[src/rtl/mode_ctrl_if.sv]
// Key/timebase inputs and control outputs of the clock user-interface sequencer.
//   key_val   : debounced one-cycle key strobe (0 none, 1 MODE, 2 SET, 3 UP, 4 DOWN)
//   tick_1hz  : one-cycle 1 Hz pulse
//   disp_mode, set_field, clk_hold, inc_pulse, dec_pulse,
//   alm_en, sw_run, sw_clr, blink_on : sequencer outputs
// master drives keys/ticks and observes outputs; slave is the sequencer.
interface mode_ctrl_if;
  logic [2:0] key_val;
  logic       tick_1hz;
  logic [1:0] disp_mode;
  logic [1:0] set_field;
  logic       clk_hold;
  logic       inc_pulse;
  logic       dec_pulse;
  logic       alm_en;
  logic       sw_run;
  logic       sw_clr;
  logic       blink_on;

  modport master (
    output key_val, tick_1hz,
    input  disp_mode, set_field, clk_hold, inc_pulse, dec_pulse,
           alm_en, sw_run, sw_clr, blink_on
  );

  modport slave (
    input  key_val, tick_1hz,
    output disp_mode, set_field, clk_hold, inc_pulse, dec_pulse,
           alm_en, sw_run, sw_clr, blink_on
  );
endinterface

[src/rtl/mode_ctrl.sv]
// Clock user-interface sequencer: walks display modes and set fields from key
// strobes, drives counter hold/inc/dec/stopwatch controls, blinks the edited
// digits and leaves set mode after TIMEOUT_S idle seconds.
//   clk  : system clock
//   rst  : asynchronous active-low reset
//   bus  : mode_ctrl_if.slave (key_val/tick_1hz in, all control outputs out)
// All outputs are registered; responses appear the cycle after the key strobe.
module mode_ctrl #(
  parameter int unsigned BLINK_HALF = 25_000_000,
  parameter int unsigned TIMEOUT_S  = 10
) (
  input logic        clk,
  input logic        rst,
  mode_ctrl_if.slave bus
);

  localparam int unsigned BCW = (BLINK_HALF > 1) ? $clog2(BLINK_HALF) : 1;
  localparam int unsigned TCW = 6;

  localparam logic [2:0] CLK_RUN   = 3'd0;
  localparam logic [2:0] CLK_SET_H = 3'd1;
  localparam logic [2:0] CLK_SET_M = 3'd2;
  localparam logic [2:0] CLK_SET_S = 3'd3;
  localparam logic [2:0] ALM_VIEW  = 3'd4;
  localparam logic [2:0] ALM_SET_H = 3'd5;
  localparam logic [2:0] ALM_SET_M = 3'd6;
  localparam logic [2:0] SW_VIEW   = 3'd7;

  localparam logic [2:0] KEY_MODE = 3'd1;
  localparam logic [2:0] KEY_SET  = 3'd2;
  localparam logic [2:0] KEY_UP   = 3'd3;
  localparam logic [2:0] KEY_DOWN = 3'd4;

  function automatic logic is_set(input logic [2:0] s);
    return (s inside {CLK_SET_H, CLK_SET_M, CLK_SET_S, ALM_SET_H, ALM_SET_M});
  endfunction

  function automatic logic [1:0] field_of(input logic [2:0] s);
    case (s)
      CLK_SET_H, ALM_SET_H: return 2'd1;
      CLK_SET_M, ALM_SET_M: return 2'd2;
      CLK_SET_S:            return 2'd3;
      default:              return 2'd0;
    endcase
  endfunction

  function automatic logic [1:0] disp_of(input logic [2:0] s);
    if (s == SW_VIEW) return 2'd2;
    if (s[2])         return 2'd1;
    return 2'd0;
  endfunction

  // Set states exit to the view of their own mode group
  function automatic logic [2:0] view_of(input logic [2:0] s);
    return s[2] ? ALM_VIEW : CLK_RUN;
  endfunction

  function automatic logic [2:0] next_field(input logic [2:0] s);
    case (s)
      CLK_SET_H: return CLK_SET_M;
      CLK_SET_M: return CLK_SET_S;
      ALM_SET_H: return ALM_SET_M;
      default:   return view_of(s);
    endcase
  endfunction

  logic [2:0]     state_q, state_d;
  logic [1:0]     disp_q, disp_d;
  logic [1:0]     field_q, field_d;
  logic           hold_q, hold_d;
  logic           inc_q, inc_d;
  logic           dec_q, dec_d;
  logic           alm_q, alm_d;
  logic           run_q, run_d;
  logic           clr_q, clr_d;
  logic           blink_q, blink_d;
  logic [BCW-1:0] bcnt_q, bcnt_d;
  logic [TCW-1:0] tcnt_q, tcnt_d;
  logic           key_ok;
  logic           expire;

  // State and output registers
  always_ff @(posedge clk or negedge rst) begin
    if (!rst) begin
      state_q <= CLK_RUN;
      disp_q  <= 2'd0;
      field_q <= 2'd0;
      hold_q  <= 1'b0;
      inc_q   <= 1'b0;
      dec_q   <= 1'b0;
      alm_q   <= 1'b0;
      run_q   <= 1'b0;
      clr_q   <= 1'b0;
      blink_q <= 1'b1;
      bcnt_q  <= '0;
      tcnt_q  <= '0;
    end else begin
      state_q <= state_d;
      disp_q  <= disp_d;
      field_q <= field_d;
      hold_q  <= hold_d;
      inc_q   <= inc_d;
      dec_q   <= dec_d;
      alm_q   <= alm_d;
      run_q   <= run_d;
      clr_q   <= clr_d;
      blink_q <= blink_d;
      bcnt_q  <= bcnt_d;
      tcnt_q  <= tcnt_d;
    end
  end

  // Next state, strobes, blink and timeout
  always_comb begin
    state_d = state_q;
    alm_d   = alm_q;
    run_d   = run_q;
    inc_d   = 1'b0;
    dec_d   = 1'b0;
    clr_d   = 1'b0;
    blink_d = 1'b1;
    bcnt_d  = '0;
    tcnt_d  = '0;

    key_ok = (bus.key_val inside {KEY_MODE, KEY_SET, KEY_UP, KEY_DOWN});
    expire = is_set(state_q) && (tcnt_q == TCW'(TIMEOUT_S));

    if (key_ok) begin
      if (is_set(state_q)) begin
        case (bus.key_val)
          KEY_MODE: state_d = view_of(state_q);
          KEY_SET:  state_d = next_field(state_q);
          KEY_UP:   inc_d   = 1'b1;
          default:  dec_d   = 1'b1;
        endcase
      end else begin
        case (state_q)
          CLK_RUN: begin
            if (bus.key_val == KEY_MODE) state_d = ALM_VIEW;
            if (bus.key_val == KEY_SET)  state_d = CLK_SET_H;
          end
          ALM_VIEW: begin
            if (bus.key_val == KEY_MODE) state_d = SW_VIEW;
            if (bus.key_val == KEY_SET)  state_d = ALM_SET_H;
            if (bus.key_val == KEY_UP)   alm_d   = !alm_q;
          end
          default: begin
            if (bus.key_val == KEY_MODE) state_d = CLK_RUN;
            if (bus.key_val == KEY_SET)  run_d   = !run_q;
            if (bus.key_val == KEY_UP && !run_q) clr_d = 1'b1;
          end
        endcase
      end
    end else if (expire) begin
      state_d = view_of(state_q);
    end

    // Blink restarts visible on field entry/change and on every adjustment
    if (is_set(state_d) && state_d == state_q && !inc_d && !dec_d) begin
      if (bcnt_q == BCW'(BLINK_HALF - 1)) begin
        blink_d = !blink_q;
      end else begin
        blink_d = blink_q;
        bcnt_d  = BCW'(bcnt_q + 1'b1);
      end
    end

    // Idle-second counter only runs while staying in set mode without keys
    if (is_set(state_d) && is_set(state_q) && !key_ok) begin
      tcnt_d = bus.tick_1hz ? TCW'(tcnt_q + 1'b1) : tcnt_q;
    end

    disp_d  = disp_of(state_d);
    field_d = field_of(state_d);
    hold_d  = is_set(state_d) && !state_d[2];
  end

  assign bus.disp_mode = disp_q;
  assign bus.set_field = field_q;
  assign bus.clk_hold  = hold_q;
  assign bus.inc_pulse = inc_q;
  assign bus.dec_pulse = dec_q;
  assign bus.alm_en    = alm_q;
  assign bus.sw_run    = run_q;
  assign bus.sw_clr    = clr_q;
  assign bus.blink_on  = blink_q;

endmodule
[src/flat_wrapper.sv]
// flat-port wrapper written by rule: the top's interface ports become plain ports
module mode_ctrl_flat 
#(
  parameter int unsigned BLINK_HALF = 25_000_000,
  parameter int unsigned TIMEOUT_S  = 10
)
  (clk, rst, bus_key_val, bus_tick_1hz, bus_disp_mode, bus_set_field, bus_clk_hold, bus_inc_pulse, bus_dec_pulse, bus_alm_en, bus_sw_run, bus_sw_clr, bus_blink_on);
  mode_ctrl_if bus_i ();
  input logic clk;
  input logic rst;
  input wire logic [$bits(bus_i.key_val)-1:0] bus_key_val;
  input wire logic [$bits(bus_i.tick_1hz)-1:0] bus_tick_1hz;
  output wire logic [$bits(bus_i.disp_mode)-1:0] bus_disp_mode;
  output wire logic [$bits(bus_i.set_field)-1:0] bus_set_field;
  output wire logic [$bits(bus_i.clk_hold)-1:0] bus_clk_hold;
  output wire logic [$bits(bus_i.inc_pulse)-1:0] bus_inc_pulse;
  output wire logic [$bits(bus_i.dec_pulse)-1:0] bus_dec_pulse;
  output wire logic [$bits(bus_i.alm_en)-1:0] bus_alm_en;
  output wire logic [$bits(bus_i.sw_run)-1:0] bus_sw_run;
  output wire logic [$bits(bus_i.sw_clr)-1:0] bus_sw_clr;
  output wire logic [$bits(bus_i.blink_on)-1:0] bus_blink_on;
  assign bus_i.key_val = bus_key_val;
  assign bus_i.tick_1hz = bus_tick_1hz;
  assign bus_disp_mode = bus_i.disp_mode;
  assign bus_set_field = bus_i.set_field;
  assign bus_clk_hold = bus_i.clk_hold;
  assign bus_inc_pulse = bus_i.inc_pulse;
  assign bus_dec_pulse = bus_i.dec_pulse;
  assign bus_alm_en = bus_i.alm_en;
  assign bus_sw_run = bus_i.sw_run;
  assign bus_sw_clr = bus_i.sw_clr;
  assign bus_blink_on = bus_i.blink_on;
  mode_ctrl #(.BLINK_HALF(BLINK_HALF), .TIMEOUT_S(TIMEOUT_S)) u_core (.clk(clk), .rst(rst), .bus(bus_i));
endmodule
[config.mk]
export PLATFORM = ihp-sg13g2
export DESIGN_NAME = mode_ctrl_flat
export DESIGN_NICKNAME = d
export VERILOG_FILES = /design/src/rtl/mode_ctrl_if.sv /design/src/rtl/mode_ctrl.sv /design/src/flat_wrapper.sv
export SDC_FILE = /design/constraint.sdc
export NUM_CORES = 1
export LEC_CHECK = 0
export CORE_MARGIN = 20
export CORE_UTILIZATION = 61
export DETAILED_ROUTE_END_ITERATION = 7
export DONT_BUFFER_PORTS = 1
export PLACE_DENSITY_LB_ADDON = 0.12
export SYNTH_ARGS = -nofsm -noshare
export SYNTH_HDL_FRONTEND = slang
export SYNTH_SLANG_ARGS = --single-unit
[constraint.sdc]
create_clock -name clk -period 1.82 [get_ports clk]
set_input_delay 0.091 -clock clk [delete_from_list [all_inputs] [get_ports clk]]
set_output_delay 0.091 -clock clk [all_outputs]
set_load 0.01 [all_outputs]
== Word level (Yosys, flattened, before mapping) ==
Cells that the tools add are included.
Widths: inputs -> output; s select.

* Latch bits: 0
* Memories kept: 0
* ROM bits: 0
* Output and inout port bits: 11
* Bits in writable memories: 0
* Flip-flop bits (word level): 45

* Magnitude comparators: 0
* Div/mod/pow operators: 0
* Bitwise logic cells: 2
* Add/subtract/negate cells: 2
* Equal/unequal tests: 21
* $mul: 0
* Reductions and logical operators: 25
* Shift-type cells: 0
* Multiplexer cells: 36

{| class="wikitable"
|+ Operators with widths
! kind !! count
|-
| $mux 25 || 2
|-
| $mux 3 || 9
|-
| $add 25x1->25 const B || 1
|-
| $eq 25x25->1 const B || 1
|-
| $eq 3x3->1 const B || 7
|-
| $eq 3x2->1 const B || 6
|-
| $mux 1 || 15
|-
| $mux 6 || 2
|-
| $pmux 3 s2 || 2
|-
| $reduce_bool 5->1 || 2
|-
| $eq 3x1->1 const B || 3
|-
| $pmux 3 s3 || 1
|-
| $logic_and 1x1->1 || 8
|-
| $mux 2 || 4
|-
| $reduce_and 4->1 || 2
|-
| $logic_not 1->1 || 7
|-
| $add 6x1->6 const B || 1
|-
| $eq 6x4->1 const B || 1
|-
| $pmux 2 s3 || 1
|-
| $reduce_or 2->1 || 3
|-
| $ne 2x2->1 const B || 2
|-
| $reduce_bool 4->1 || 1
|-
| $eq 3x3->1 || 1
|-
| $logic_not 3->1 || 1
|-
| other kinds (2) || 3
|}

== Logic depth before layout (Yosys ltp) ==
Gate-level depths: netlist of run 1.

* Depth in word-level cells: 12
* Depth in mapped cells: 8
* Gate-level depth less buffers: 6

== Worst setup path before layout of run 1 ==
No wires, ideal clock.

* Path kind: reg2reg
* From: register u_core.bcnt_q[0]
* To: register u_core.bcnt_q[21]
* Path slack: 457 ps
* Path buffers: 0
* Clock period less this slack: 1363 ps
* Cell stages (with the launch flop): 7
* Setup time: 127 ps
* Arrival time: 1236 ps
* Cell sequence: dfrbpq_1 and4_2 nand3_1 nor3_2 nand4_1 xor2_1 nor3_2

* Cells in the longest elaborated chain, start to end: 3
* Elaborated cells between the ends (all ways): 4

{| class="wikitable"
|+ Ends and longest elaborated chain
! element !! RTL line !! text
|-
| start, declared || mode_ctrl.sv:77 || <nowiki>logic [BCW-1:0] bcnt_q, bcnt_d;</nowiki>
|-
| start signal, assigned || mode_ctrl.sv:108 || <nowiki>bcnt_q <= bcnt_d;</nowiki>
|-
| $add 25x1->25 or $eq 25x25->1 (tied branches) || mode_ctrl.sv:164, mode_ctrl.sv:160 ||
|-
| $mux 25 (*) || mode_ctrl.sv:160 || <nowiki>if (bcnt_q == BCW'(BLINK_HALF - 1)) begin</nowiki>
|-
| $mux 25 (*) || mode_ctrl.sv:159 || <nowiki>if (is_set(state_d) && state_d == state_q && !inc_d && !dec_d) begin</nowiki>
|-
| via u_core.bcnt_d[21] || mode_ctrl.sv:77 ||
|}

The timed path passes the listed nets; every way through them passes the cells marked *.
A chain may end at the register's enable or synchronous reset.

== Worst setup path after layout of run 1 ==
Ends and elaborated chain as after synthesis.

==> reports/results.txt, run 1 <==
The run finished with clean final reports. After clock tree synthesis, the flow added hold-fix buffers numbering 6. Wires add up to 5.80 mm. Net total in the final layout: 261.

Critical path launch point: u_core.bcnt_q[0]. The H-tree was split into 3 levels. The basic-gate share of the synthesized area counting and, or, nand and nor cells is 0.248, and the half-perimeter wire length of the detailed placement result is 4.10 mm.

The worst slew margin relative to its limit is 0.884. The number of nets in the synthesized netlist is 234. Dividing total power by cell area gives a power density of 493 mW/mm^2. The cell count after synthesis is 228, and the number of tap instances is 0. The count of pins over their slew limit came out at 0. The total CTS buffers is 9.

For the pin with the worst max-slew slack, the measured transition is 0.291 ns. The number of cells on the worst reg-to-reg path is 7. The critical register-to-register path endpoint was u_core.bcnt_q[21]. The critical path is of the reg -> reg type. The smallest clock period supported by the final layout is computed as 1.58 ns.

The area share of the largest cell type after synthesis was 0.549; the area fraction in compound gates after synthesis was 0.0497. The Metal2 routing resource usage after global routing was 0.148; the buffer levels on the longest clock path was 2. The die is 121 um tall.

The logs give 0 for the final antenna-violating net count and 0.0580 for the global routing usage summed across all routing layers. The cell family contributing the most delay on the critical path is simple AND/OR/NAND/NOR gates. The critical path goes through and4_2, nand3_1, nor3_2, buf_1, nand4_1, xor2_1, nor3_2. The share of the synthesized netlist area taken by xor and xnor gates came out at 0.119. The most frequent cell after synthesis was dfrbpq_1. The number of distinct standard cells referenced by the synthesized netlist is 28. The number of vias per cell was 6.43.

The number of antenna diodes in the final layout is 0. TritonCTS built the clock tree. Number of global-route vias before repair: 1616. The die covers 0.0147 mm^2. The clock root buffer master was buf_4. By area the synthesized netlist is led by dfrbpq_1, xor2_1, nor2_1. The fraction of the cycle the final worst path needs came out at 0.870. The share of synthesized area spent on multiplexers came out at 0.00452. Detailed routing inserted a total of 1645 vias.

The run gives 133 nW as the leakage power. By area, the combinational part of the netlist is dominated by simple AND/OR/NAND/NOR gates. For the final routed database, the setup TNS stands at 0 ns.

Setup violations remaining at the end of the flow were counted as 0. After synthesis, the mean cell area works out to 17.6 um^2. Final cell count without fillers: 256.

STA classifies the critical path startpoint as a register. The tools report the worst setup slack for register-to-register paths as 0.24 ns. The launch instance of the worst register-to-register path was u_core.bcnt_q[0].

STA classifies the critical path endpoint as a register. The clock edge transition at the registers on the reported setup and hold paths was 0.04 ns. The stage delay of the slowest cell on the critical path was 0.24 ns; the core area was 0.00610 mm^2.

For the worst-skew pair later-pin latency, the log shows 0.23 ns. The routed length per instance works out to 22.7 um. Most prevalent standard cell on the critical path: nor3_2. The starting density of the core was 0.659; the buffering stage count on the worst path with inverters included was 1. The maximum number of pins on one net before global-route repair was 34. The worst min-delay path class is in -> reg. For the total count of hold-check failures in the final report, the log shows 0. The initial antenna violation count came out at 0. The global routing stage identified its most utilized layer as Metal2. The fraction of layout instances using a drive strength above 1 works out to 0.0547. The commonest register cell after synthesis was dfrbpq_1.

The run gives 45 as the number of clock sinks. After floorplanning, the core was divided into 20 placement rows. Setup repair after global routing left no endpoint under its margin.

The Metal4 track demand over resource in global routing came out at 0.000658. Timing would allow up to 632 MHz. The logs give 263 for the fill cell instance count of the final layout and 0.00402 mm^2 for the synthesized area.

The congestion estimate from routability-driven global placement came to 0.470. Hold timing on the final database bottoms out at a slack of 0.0433 ns. The initial DRC count was 105. The worst-case IR drop observed on VDD is 0.00225 V.

The Metal3 track demand over resource in global routing is 0.0902. During I/O placement, the number of pins put on the boundary was 17. The data arrival time of the critical path came out at 1.68 ns. The tools report the share of the yosys chip area belonging to registers as 0.549. The first global-routing pass estimated 9.39 mm of wire.

The total of flip-flops plus latches after synthesis came out at 45. Ranked by instance count, the synthesized netlist is headed by dfrbpq_1, nor2_1, xor2_1. For the post-route DRC violation count, the log shows 0.

The horizontal extent of the die came out at 121 um. The number of gates resized after CTS was 0. For the final global-route overflow total, the log shows 0. The critical path runs through a total of 7 cells.

The cell with the biggest individual delay on the critical path is nand3_1. The buffers inserted during post-CTS setup optimization was 0; the worst path required time was 1.92 ns. Maximum clock skew at final layout: 0.00436 ns. The layout overhead on the synthesized area works out to 7.73%.

The largest total area in the synthesized netlist belongs to dfrbpq_1. Of all nets on the critical path, the largest fanout is 7. The max-fanout violation count came out at 0.

In this run the tool buffered the top-level ports with 0 buffer cells. The detailed-router iteration count before antenna repair was 4; the count of warnings emitted by yosys was 1. The number of placed instances, taps included, is 230. The tools report the reported max-cap violation count as 0.

The tools report the worst setup path endpoint as u_core.bcnt_q[21].
[state kept, by name, indices dropped and copies added (netlist names)]
name                  count
u_core.bus.sw_clr         1
u_core.tcnt_q             6
u_core.bus.disp_mode      2
u_core.bcnt_q            25
u_core.bus.alm_en         1
u_core.bus.dec_pulse      1
u_core.bus.set_field      2
u_core.bus.sw_run         1
u_core.bus.clk_hold       1
u_core.bus.inc_pulse      1
u_core.state_q            3
u_core.bus.blink_on       1
[cell usage in the layout (no fill, tap or decap), drive strengths merged]
master / netlist / routed
a22oi: 3 / 3
or3: 1 / 1
xnor2: 10 / 10
and2: 1 / 1
dlygate4sd3: 0 / 6
nor4: 5 / 5
nor2b: 5 / 5
nand2b: 6 / 6
or2: 4 / 4
nand3: 18 / 18
a21oi: 7 / 7
dfrbpq: 45 / 45
inv: 10 / 13
mux2: 1 / 1
nand2: 16 / 16
xor2: 23 / 23
a21o: 1 / 1
buf: 8 / 27
nand4: 4 / 4
and3: 1 / 1
and4: 2 / 2
nor3: 17 / 17
nor2: 28 / 28
nand3b: 2 / 2
o21ai: 10 / 10
[report_power, final]
part,switching [mW],internal (mW),total [mW]
clock network,0.202,0.186,0.388
registers,0.0543,1.44,1.50
logic,0.159,0.0843,0.244
total,0.416,1.72,2.13
[metal layers]
metal   part of all wire  vias to the layer above  routed length, um
Metal2              0.53                      760               3070
Metal3              0.45                       29               2630
Metal5                 0                        -                  0
Metal1                 -                      856                  -
Metal4             0.018                        0                107
[tightest hold or removal path: cells and delay by family]
kind	cells	cell delay (ns)
XOR/XNOR	1	0.07
AND/OR/NAND/NOR	2	0.07
[worst min-delay path by stage]
stage,slack [ns],depth (start not counted),startpoint,endpoint
after floorplan,0.19,0,rst,u_core.bcnt_q[0]
after global placement,0.16,1,bus_key_val[0],u_core.bus.dec_pulse
after detailed placement,0.16,1,bus_key_val[0],u_core.bus.dec_pulse
after CTS,0.03,3,bus_tick_1hz,u_core.tcnt_q[1]
after global routing,0.03,3,bus_tick_1hz,u_core.tcnt_q[1]
final,0.04,3,bus_tick_1hz,u_core.tcnt_q[1]
[kinds of logic (layout without fill, tap and decap cells)]
| kind of cell | count (synthesis) | after routing |
|---|---|---|
| and+or+nand+nor | 110 | 110 |
| AOI/OAI and AO/OA | 21 | 21 |
| buffers and inverters | 18 | 46 |
| xor gates and xnor gates | 33 | 33 |
| DFF | 45 | 45 |
| muxes | 1 | 1 |
[stage by stage]
step	util	instance area, um^2	setup WS [ns]	power, mW
3_3_place_gp	0.660	4020	0.355	1.72
5_1_grt	0.710	4330	0.126	2.23
6_report	0.710	4330	0.237	2.13
3_5_place_dp	0.660	4020	0.263	1.73
4_1_cts	0.700	4270	0.253	2.14
2_1_floorplan	-	4020	0.457	1.68
[final cells by class]
type | instances | area, um^2 | area share
inverter | 10 | 54.4 | 0.0126
clock inverter | 3 | 16.3 | 0.00378
clock buffer | 9 | 131 | 0.0302
timing repair buffer | 24 | 229 | 0.0529
sequential | 45 | 2200 | 0.510
multi-input combinational | 165 | 1690 | 0.391
Power figures use the tool's default switching activity.
==> inputs of run 2 (changes only) <==
Settings changed: CORE_UTILIZATION 61 to 55.
Clock period 1.82 ns to 1.4 ns, I/O delays scaled along.
==> run 2 against run 1 <==
  * The run now ends with fanout limit unresolved
  * Largest cell class unchanged
  * Cell count up 2.7%
  * Register-to-register slack worse by 0.18 ns
  * Clock power is 33% higher
  * Sequential share of layout area is 1.2 points lower
  * Maximum frequency grew 18%
  * Highest routed layer unchanged
  * Global-route usage decreased by 0.33 points
  * Largest power group unchanged
  * Design area grew 2.5%
  * Sequential cell count did not move
  * Worst hold slack worse by 0.016 ns
==> reports/results.txt, run 2 (same netlist as run 1, synthesis figures left out) <==
The flow ran to the end, but the final reports show violations. The final reports fail on fanout limit. The share of total power in combinational logic was 0.127 (was 0.114); the post-route DRC violation count was 0 (unchanged). The number of I/O port buffers came out at 0 (unchanged). Register with the most flip-flops: u_core.bcnt_q (unchanged). Critical hold path startpoint: bus_key_val[2] (was bus_tick_1hz).

The logs give 0 (unchanged) for the initial antenna violation count and 0.06 ns (was 0.24 ns) for the worst setup slack for register-to-register paths. The top-level port count came out at 17 (unchanged). Most common cell after layout, fill and taps aside: dfrbpq_1 (unchanged). Launch instance of the worst register-to-register path: u_core.state_q[1] (was u_core.bcnt_q[0]). The tools report the core area as 0.00674 mm^2 (was 0.00610 mm^2). TritonCTS built the clock tree.

The critical register-to-register path endpoint is u_core.bcnt_q[24] (was u_core.bcnt_q[21]). The hold-critical path depth was 3 (unchanged). The number of antenna repair diodes is 0 (unchanged).

The number of global-route vias before repair is 1701 (was 1616). The flip-flop count of the largest register, all copies and words added came out at 25 (unchanged). Worst min-delay path class: in -> reg (unchanged).

The total CTS buffers was 9 (unchanged); the cell area after placement was 0.00408 mm^2 (was 0.00402 mm^2). The final cell count without fillers is 263 (was 256), and the maximum number of pins on one net before global-route repair is 46 (was 34). The tools report the number of rows created at floorplan as 21 (was 20).

The number of placed cells counting well taps was 238 (was 230); the initial DRC count was 75 (was 105). Stage delay of the slowest cell on the critical path: 0.25 ns (was 0.24 ns). For the global-route wire length before repair, the log shows 9.75 mm (was 9.39 mm). For the final worst setup slack, the log shows 0.0581 ns (was 0.237 ns). Fraction of layout instances using a drive strength above 1: 0.0951 (was 0.0547).

Type of the worst setup path: reg -> reg (unchanged). The reported max-cap violation count was 0 (unchanged); the largest fanout on the critical path was 6 (was 7). Regs by FF count: u_core.bcnt_q (25), u_core.tcnt_q (6), u_core.state_q (3) (unchanged). The power density over cell area was 638 mW/mm^2 (was 493 mW/mm^2); the worst setup slack before clock tree synthesis was -0.0112 ns (was 0.263 ns). Total power: 2.83 mW (was 2.13 mW). The tools report the total net switching power as 561 uW (was 416 uW). The horizontal extent of the die is 125 um (was 121 um). The type of element capturing the critical path is a register (unchanged).

The worst slew margin relative to its limit is 0.911 (was 0.884). For the half-perimeter wire length of the detailed placement result, the log shows 4.15 mm (was 4.10 mm). The tools report the clock root buffer master as buf_4 (unchanged).

The number of levels in the clock H-tree came out at 3 (unchanged). The actual transition at the worst max-transition pin was 0.223 ns (was 0.291 ns); the number of clock sinks was 45 (unchanged). The run gives 0 (unchanged) as the number of tap instances. The design internal power was 2.27 mW (was 1.72 mW). The sink of the worst hold path is u_core.bus.sw_clr (was u_core.tcnt_q[1]). The leakage power came out at 163 nW (was 133 nW).

The area of the die is 0.0157 mm^2 (was 0.0147 mm^2), and the final weighted congestion in routability-driven placement is 0.473 (was 0.470). The logs give 0.00644 V (was 0.00225 V) for the worst supply voltage drop on vdd and 0 (unchanged) for the total count of hold-check failures in the final report. The routed length per instance is 22.6 um (was 22.7 um), and the worst-skew pair later-pin latency is 0.23 ns (about the same).

Setup repair after global routing could not meet its margin everywhere. The count of pins over their slew limit is 0 (unchanged). The detailed-router iteration count before antenna repair is 4 (unchanged).

The post-route cell area came out at 0.00443 mm^2 (was 0.00433 mm^2). Total setup violations reported at the end of the flow: 0 (unchanged). The clock edge transition at the registers on the reported setup and hold paths came out at 0.05 ns (was 0.04 ns). The number of vias in the routed layout was 1655 (was 1645). The tools report the kind of launch point of the worst setup path as a register (unchanged). The number of vias per cell was 6.29 (was 6.43). The maximum clock skew at final layout was 0.00647 ns (was 0.00436 ns). The tools report the starting density of the core as 0.595 (was 0.659).

The switching power as a share of total power was 0.198 (was 0.195); the detailed-routed wire length on Metal4 was 197 um (was 107 um). Cells along the critical path: buf_2, nand3_1, o21ai_1, a22oi_1, o21ai_1, nor2_1, buf_1, nor3_1 (was and4_2, nand3_1, nor3_2, buf_1, nand4_1, xor2_1, nor3_2). The layout overhead on the synthesized area is 10.4% (was 7.73%), and the final antenna-violating net count is 0 (unchanged). The worst reg-to-reg path cell count is 8 (was 7). Detailed-route wire length: 5.95 mm (was 5.80 mm).

The tools report the maximum clock frequency as 745 MHz (was 632 MHz). Commonest non-fill, non-tap cells in the layout: dfrbpq_1, nor2_1, xor2_1, nand3_1, buf_1 (unchanged). Cell with the biggest individual delay on the critical path: dfrbpq_1 (was nand3_1). For the final global-route overflow total, the log shows 0 (unchanged).

The clock network power share was 0.182 (about the same); the detailed-routed wire length on Metal3 was 2.60 mm (was 2.63 mm). The minimum period implied by the final worst setup slack is 1.34 ns (was 1.58 ns). The overall die height was 125 um (was 121 um); the Metal2 wire length was 3.16 mm (was 3.07 mm).

The most prevalent standard cell on the critical path was o21ai_1 (was nor3_2). The logs give 1.49 ns (was 1.92 ns) for the worst path required time and 1.43 ns (was 1.68 ns) for the data arrival time of the critical path. For the net total in the final layout, the log shows 268 (was 261).

Global routing usage summed across all routing layers: 0.0547 (was 0.0580). The max-fanout violation count is 1 (was 0), and the buffer levels on the longest clock path is 2 (unchanged). The core occupancy in the finished layout was 0.658 (was 0.710); the fraction of the cycle the final worst path needs was 0.959 (was 0.870). Part of the total power dissipated in sequential elements: 0.691 (was 0.703).
[run 2: critical path, delay by kind of cell (launching register included)]
kind | cells | cell delay (ns)
simple gates | 3 | 0.34
compound gates | 3 | 0.34
buf+inv | 2 | 0.27
flops | 1 | 0.25
[run 2: power by group through the flow]
stage	Combinational [mW]	Sequential [mW]	Clock (mW)
3_3_place_gp	0.282	1.98	0
2_1_floorplan	0.232	1.95	0
3_5_place_dp	0.293	1.98	0
6_report	0.359	1.96	0.516
5_1_grt	0.395	1.97	0.578
4_1_cts	0.305	1.96	0.532
[run 2: repair_timing]
item / CTS / global route
setup buffers: 1 / 6
setup endpoints to repair: 1 / 28
endpoints found under the hold margin: 52 / 45
hold buffers: 5 / 1
gates resized for setup: 0 / 8
pin swaps: 1 / 6
[run 2: cell type report]
type                            instances  area, um^2
Inverter                               10        54.4
Clock buffer                            9         131
Sequential cell                        45        2210
Timing Repair Buffer                   31         334
Fill cell                             337        2310
Clock inverter                          3        16.3
Multi-Input combinational cell        165        1690
[run 2: through the flow]
stage / hold WS [ns] / TNS, ns
after floorplan: 0.167 / 0
after global placement: 0.135 / 0
after detailed placement: 0.145 / -0.0112
after CTS: -0.0523 / 0
after global routing: 0.0127 / -0.0524
final: 0.0276 / 0
[run 2: metal layers]
| metal | share of wire | GRT usage | vias to the layer above |
|---|---|---|---|
| Metal5 | 0 | 0 | - |
| Metal1 | - | - | 869 |
| Metal3 | 0.44 | 0.0847 | 35 |
| Metal4 | 0.033 | 0.00299 | 0 |
| Metal2 | 0.53 | 0.138 | 751 |
[run 2: worst max-delay path by stage]
stage / from / end
final: u_core.state_q[1] / u_core.bcnt_q[24]
after global routing: u_core.state_q[1] / u_core.bcnt_q[16]
after CTS: u_core.state_q[0] / u_core.tcnt_q[1]
after detailed placement: u_core.bcnt_q[1] / u_core.bcnt_q[21]
after global placement: u_core.bcnt_q[2] / u_core.bcnt_q[21]
after floorplan: u_core.bcnt_q[0] / u_core.bcnt_q[21]
==> inputs of run 3 (changes only) <==
Settings changed: CORE_UTILIZATION 55 to 40.
==> run 3 against run 2 <==
  * The run still ends with fanout limit unresolved
  * Clock-buffer cell count did not move
  * Power rose by 0.61%
  * First-iteration DRC count fell by 21%
  * Clock skew fell by 0.0027 ns
  * Global-route usage fell by 1.1 points
  * Worst hold slack got worse by 0.011 ns
  * Sequential cell count did not move
  * Setup slack improved by 0.027 ns
  * Register-to-register slack improved by 0.03 ns
==> reports/results.txt, run 3 (same netlist as run 1, synthesis figures left out) <==
The logs give 0.908 (was 0.911) for the worst slew margin relative to its limit and 2.29 mW (was 2.27 mW) for the design internal power. For the total net switching power, the log shows 561 uW (about the same). The worst setup slack for register-to-register paths is 0.08 ns (was 0.06 ns), and the final worst setup slack is 0.0846 ns (was 0.0581 ns). Top-level port count: 17 (unchanged). The cell family contributing the most delay on the critical path was simple AND/OR/NAND/NOR gates (unchanged).

The overall die height works out to 140 um (was 125 um). Regs by FF count: u_core.bcnt_q (25), u_core.tcnt_q (6), u_core.state_q (3) (unchanged). Setup repair after global routing left no endpoint under its margin. The count of pins over their slew limit is 0 (unchanged), and the maximum number of pins on one net before global-route repair is 46 (unchanged). The logs give 0.131 (was 0.127) for the share of total power in combinational logic and 0.685 (was 0.691) for the part of the total power dissipated in sequential elements.

The worst min-delay path class is in -> reg (unchanged). The number of antenna repair diodes was 0 (unchanged). Critical register-to-register path endpoint: u_core.bcnt_q[21] (was u_core.bcnt_q[24]). Type of the worst setup path: reg -> reg (unchanged). The reported max-cap violation count was 0 (unchanged). The number of vias per cell is 6.02 (was 6.29), and the number of rows created at floorplan is 25 (was 21).

The number of tap instances was 0 (unchanged); the post-route DRC violation count was 0 (unchanged). For the leakage power, the log shows 333 nW (was 163 nW). The most common cell after layout, fill and taps aside was dfrbpq_1 (unchanged).

Number of global-route vias before repair: 1664 (was 1701). The fraction of layout instances using a drive strength above 1 is 0.0954 (was 0.0951). The final weighted congestion in routability-driven placement is 0.457 (was 0.473). The core area was 0.00943 mm^2 (was 0.00674 mm^2). The run gives 267 (was 268) as the net total in the final layout. Violations in the final reports: fanout limit (unchanged). The tools report the type of element capturing the critical path as a register (unchanged). The buffer levels on the longest clock path came out at 2 (unchanged). The number of vias in the routed layout was 1576 (was 1655); the maximum clock skew at final layout was 0.00379 ns (was 0.00647 ns). The core occupancy in the finished layout is 0.473 (was 0.658).

Global-route wire length before repair: 9.63 mm (was 9.75 mm). The cell with the biggest individual delay on the critical path was dfrbpq_1 (unchanged). The clock network power share is 0.184 (was 0.182), and the number of levels in the clock H-tree is 3 (unchanged).

The actual transition at the worst max-transition pin came out at 0.230 ns (was 0.223 ns). The logs give 0.0163 ns (was 0.0276 ns) for the worst-case hold slack and 760 MHz (was 745 MHz) for the maximum clock frequency. The flip-flop count of the largest register, all copies and words added is 25 (unchanged).

The horizontal extent of the die was 140 um (was 125 um). Number of I/O port buffers: 0 (unchanged). Worst setup slack before clock tree synthesis: 0.0204 ns (was -0.0112 ns). The fraction of the cycle the final worst path needs is 0.940 (was 0.959), and the largest fanout on the critical path is 8 (was 6). The clock edge transition at the registers on the reported setup and hold paths came out at 0.04 ns (was 0.05 ns). Total setup violations reported at the end of the flow: 0 (unchanged). The routed length per instance works out to 22.2 um (was 22.6 um). The power density over cell area was 638 mW/mm^2 (about the same). The run gives 0 (unchanged) as the final global-route overflow total.

The run finished, with violations left. The final antenna-violating net count is 0 (unchanged). The max-fanout violation count is 1 (unchanged). The tools report the area of the die as 0.0197 mm^2 (was 0.0157 mm^2). The stage delay of the slowest cell on the critical path works out to 0.21 ns (was 0.25 ns). The tools report the final cell count without fillers as 262 (was 263).

TritonCTS built the clock tree. The launch instance of the worst register-to-register path is u_core.bcnt_q[2] (was u_core.state_q[1]). The layout overhead on the synthesized area is 11.1% (was 10.4%), and the data arrival time of the critical path is 1.42 ns (was 1.43 ns). For the total count of hold-check failures in the final report, the log shows 0 (unchanged). The switching power as a share of total power is 0.197 (was 0.198). Clock root buffer master: buf_4 (unchanged).

The worst path required time came out at 1.51 ns (was 1.49 ns). The worst setup path endpoint is u_core.bcnt_q[21] (was u_core.bcnt_q[24]). The most prevalent standard cell on the critical path was nor3_2 (was o21ai_1). The buffering stage count on the worst path with inverters included was 2 (unchanged); the minimum period implied by the final worst setup slack was 1.32 ns (was 1.34 ns). For the number of clock sinks, the log shows 45 (unchanged). For the worst supply voltage drop on vdd, the log shows 0.00331 V (was 0.00644 V). The cell area after placement was 0.00414 mm^2 (was 0.00408 mm^2); the worst-skew pair later-pin latency was 0.23 ns (about the same).

The global routing usage summed across all routing layers is 0.0440 (was 0.0547). For the fill cell instance count of the final layout, the log shows 540 (was 337). Detailed-route wire length: 5.82 mm (was 5.95 mm).

The tools report the half-perimeter wire length of the detailed placement result as 3.99 mm (was 4.15 mm). The worst reg-to-reg path cell count works out to 8 (unchanged). The detailed-router iteration count before antenna repair is 4 (unchanged). The tools report the starting density of the core as 0.426 (was 0.595). The register with the most flip-flops was u_core.bcnt_q (unchanged).

The total power is 2.85 mW (was 2.83 mW), and the initial antenna violation count is 0 (unchanged). Commonest non-fill, non-tap cells in the layout: dfrbpq_1, nor2_1, xor2_1, nand3_1, buf_1 (unchanged). The number of placed cells counting well taps is 239 (was 238). For the final setup TNS, the log shows 0 ns (unchanged).

The critical path launch point was u_core.bcnt_q[2] (was u_core.state_q[1]). Number of cells on the critical path: 8 (unchanged). Cells along the critical path: and4_2, nand3_1, buf_4, nor3_2, buf_8, nand4_1, xor2_1, nor3_2 (was buf_2, nand3_1, o21ai_1, a22oi_1, o21ai_1, nor2_1, buf_1, nor3_1).

The initial DRC count was 59 (was 75). The run gives 9 (unchanged) as the total CTS buffers. Kind of launch point of the worst setup path: a register (unchanged).

The run gives 0.00446 mm^2 (was 0.00443 mm^2) as the post-route cell area.
==> run 3: worst min path at each step <==
stage	end	slack [ns]	cells past startpoint	start
after global routing	u_core.tcnt_q[2]	0.003	3	bus_tick_1hz
after floorplan	u_core.bcnt_q[0]	0.17	0	rst
after detailed placement	u_core.bus.dec_pulse	0.14	1	bus_key_val[0]
final	u_core.tcnt_q[2]	0.02	3	bus_tick_1hz
after CTS	u_core.tcnt_q[1]	-0.07	0	rst
after global placement	u_core.bus.dec_pulse	0.14	1	bus_key_val[0]
==> run 3: worst min-delay path, stage by stage <==
cell,delay (ns)
nand3_1,0.05
xnor2_1,0.07
nor2_1,0.03
==> run 3: final cells by class <==
type,count,area (um^2),area share
flip-flops and latches,45,2210,0.495
multi-input cells,165,1690,0.379
repair buffers,30,359,0.0805
clock buffers,9,131,0.0293
inverters,10,54.4,0.0122
clock inverters,3,16.3,0.00366
==> run 3: per-layer routing <==
layer	global-route usage	up-vias	wire, um
Metal5	0	-	0
Metal4	0	0	79
Metal3	0.0716	11	2710
Metal2	0.109	691	3030
Metal1	-	874	-
==> run 3: repair_timing <==
| item | in CTS | in global routing |
|---|---|---|
| setup buffers | 0 | 6 |
| hold buffers | 4 | 1 |
| endpoints found under the hold margin | 51 | 45 |
| resized for setup | 0 | 4 |
| endpoints found under the setup margin | 0 | 21 |
==> run 3: power groups by stage <==
stage,clock network [mW],registers (mW),logic [mW]
final,0.524,1.95,0.374
after CTS,0.549,1.95,0.340
after detailed placement,0,1.97,0.330
after floorplan,0,1.95,0.232
after global placement,0,1.97,0.331
after global routing,0.595,1.96,0.420
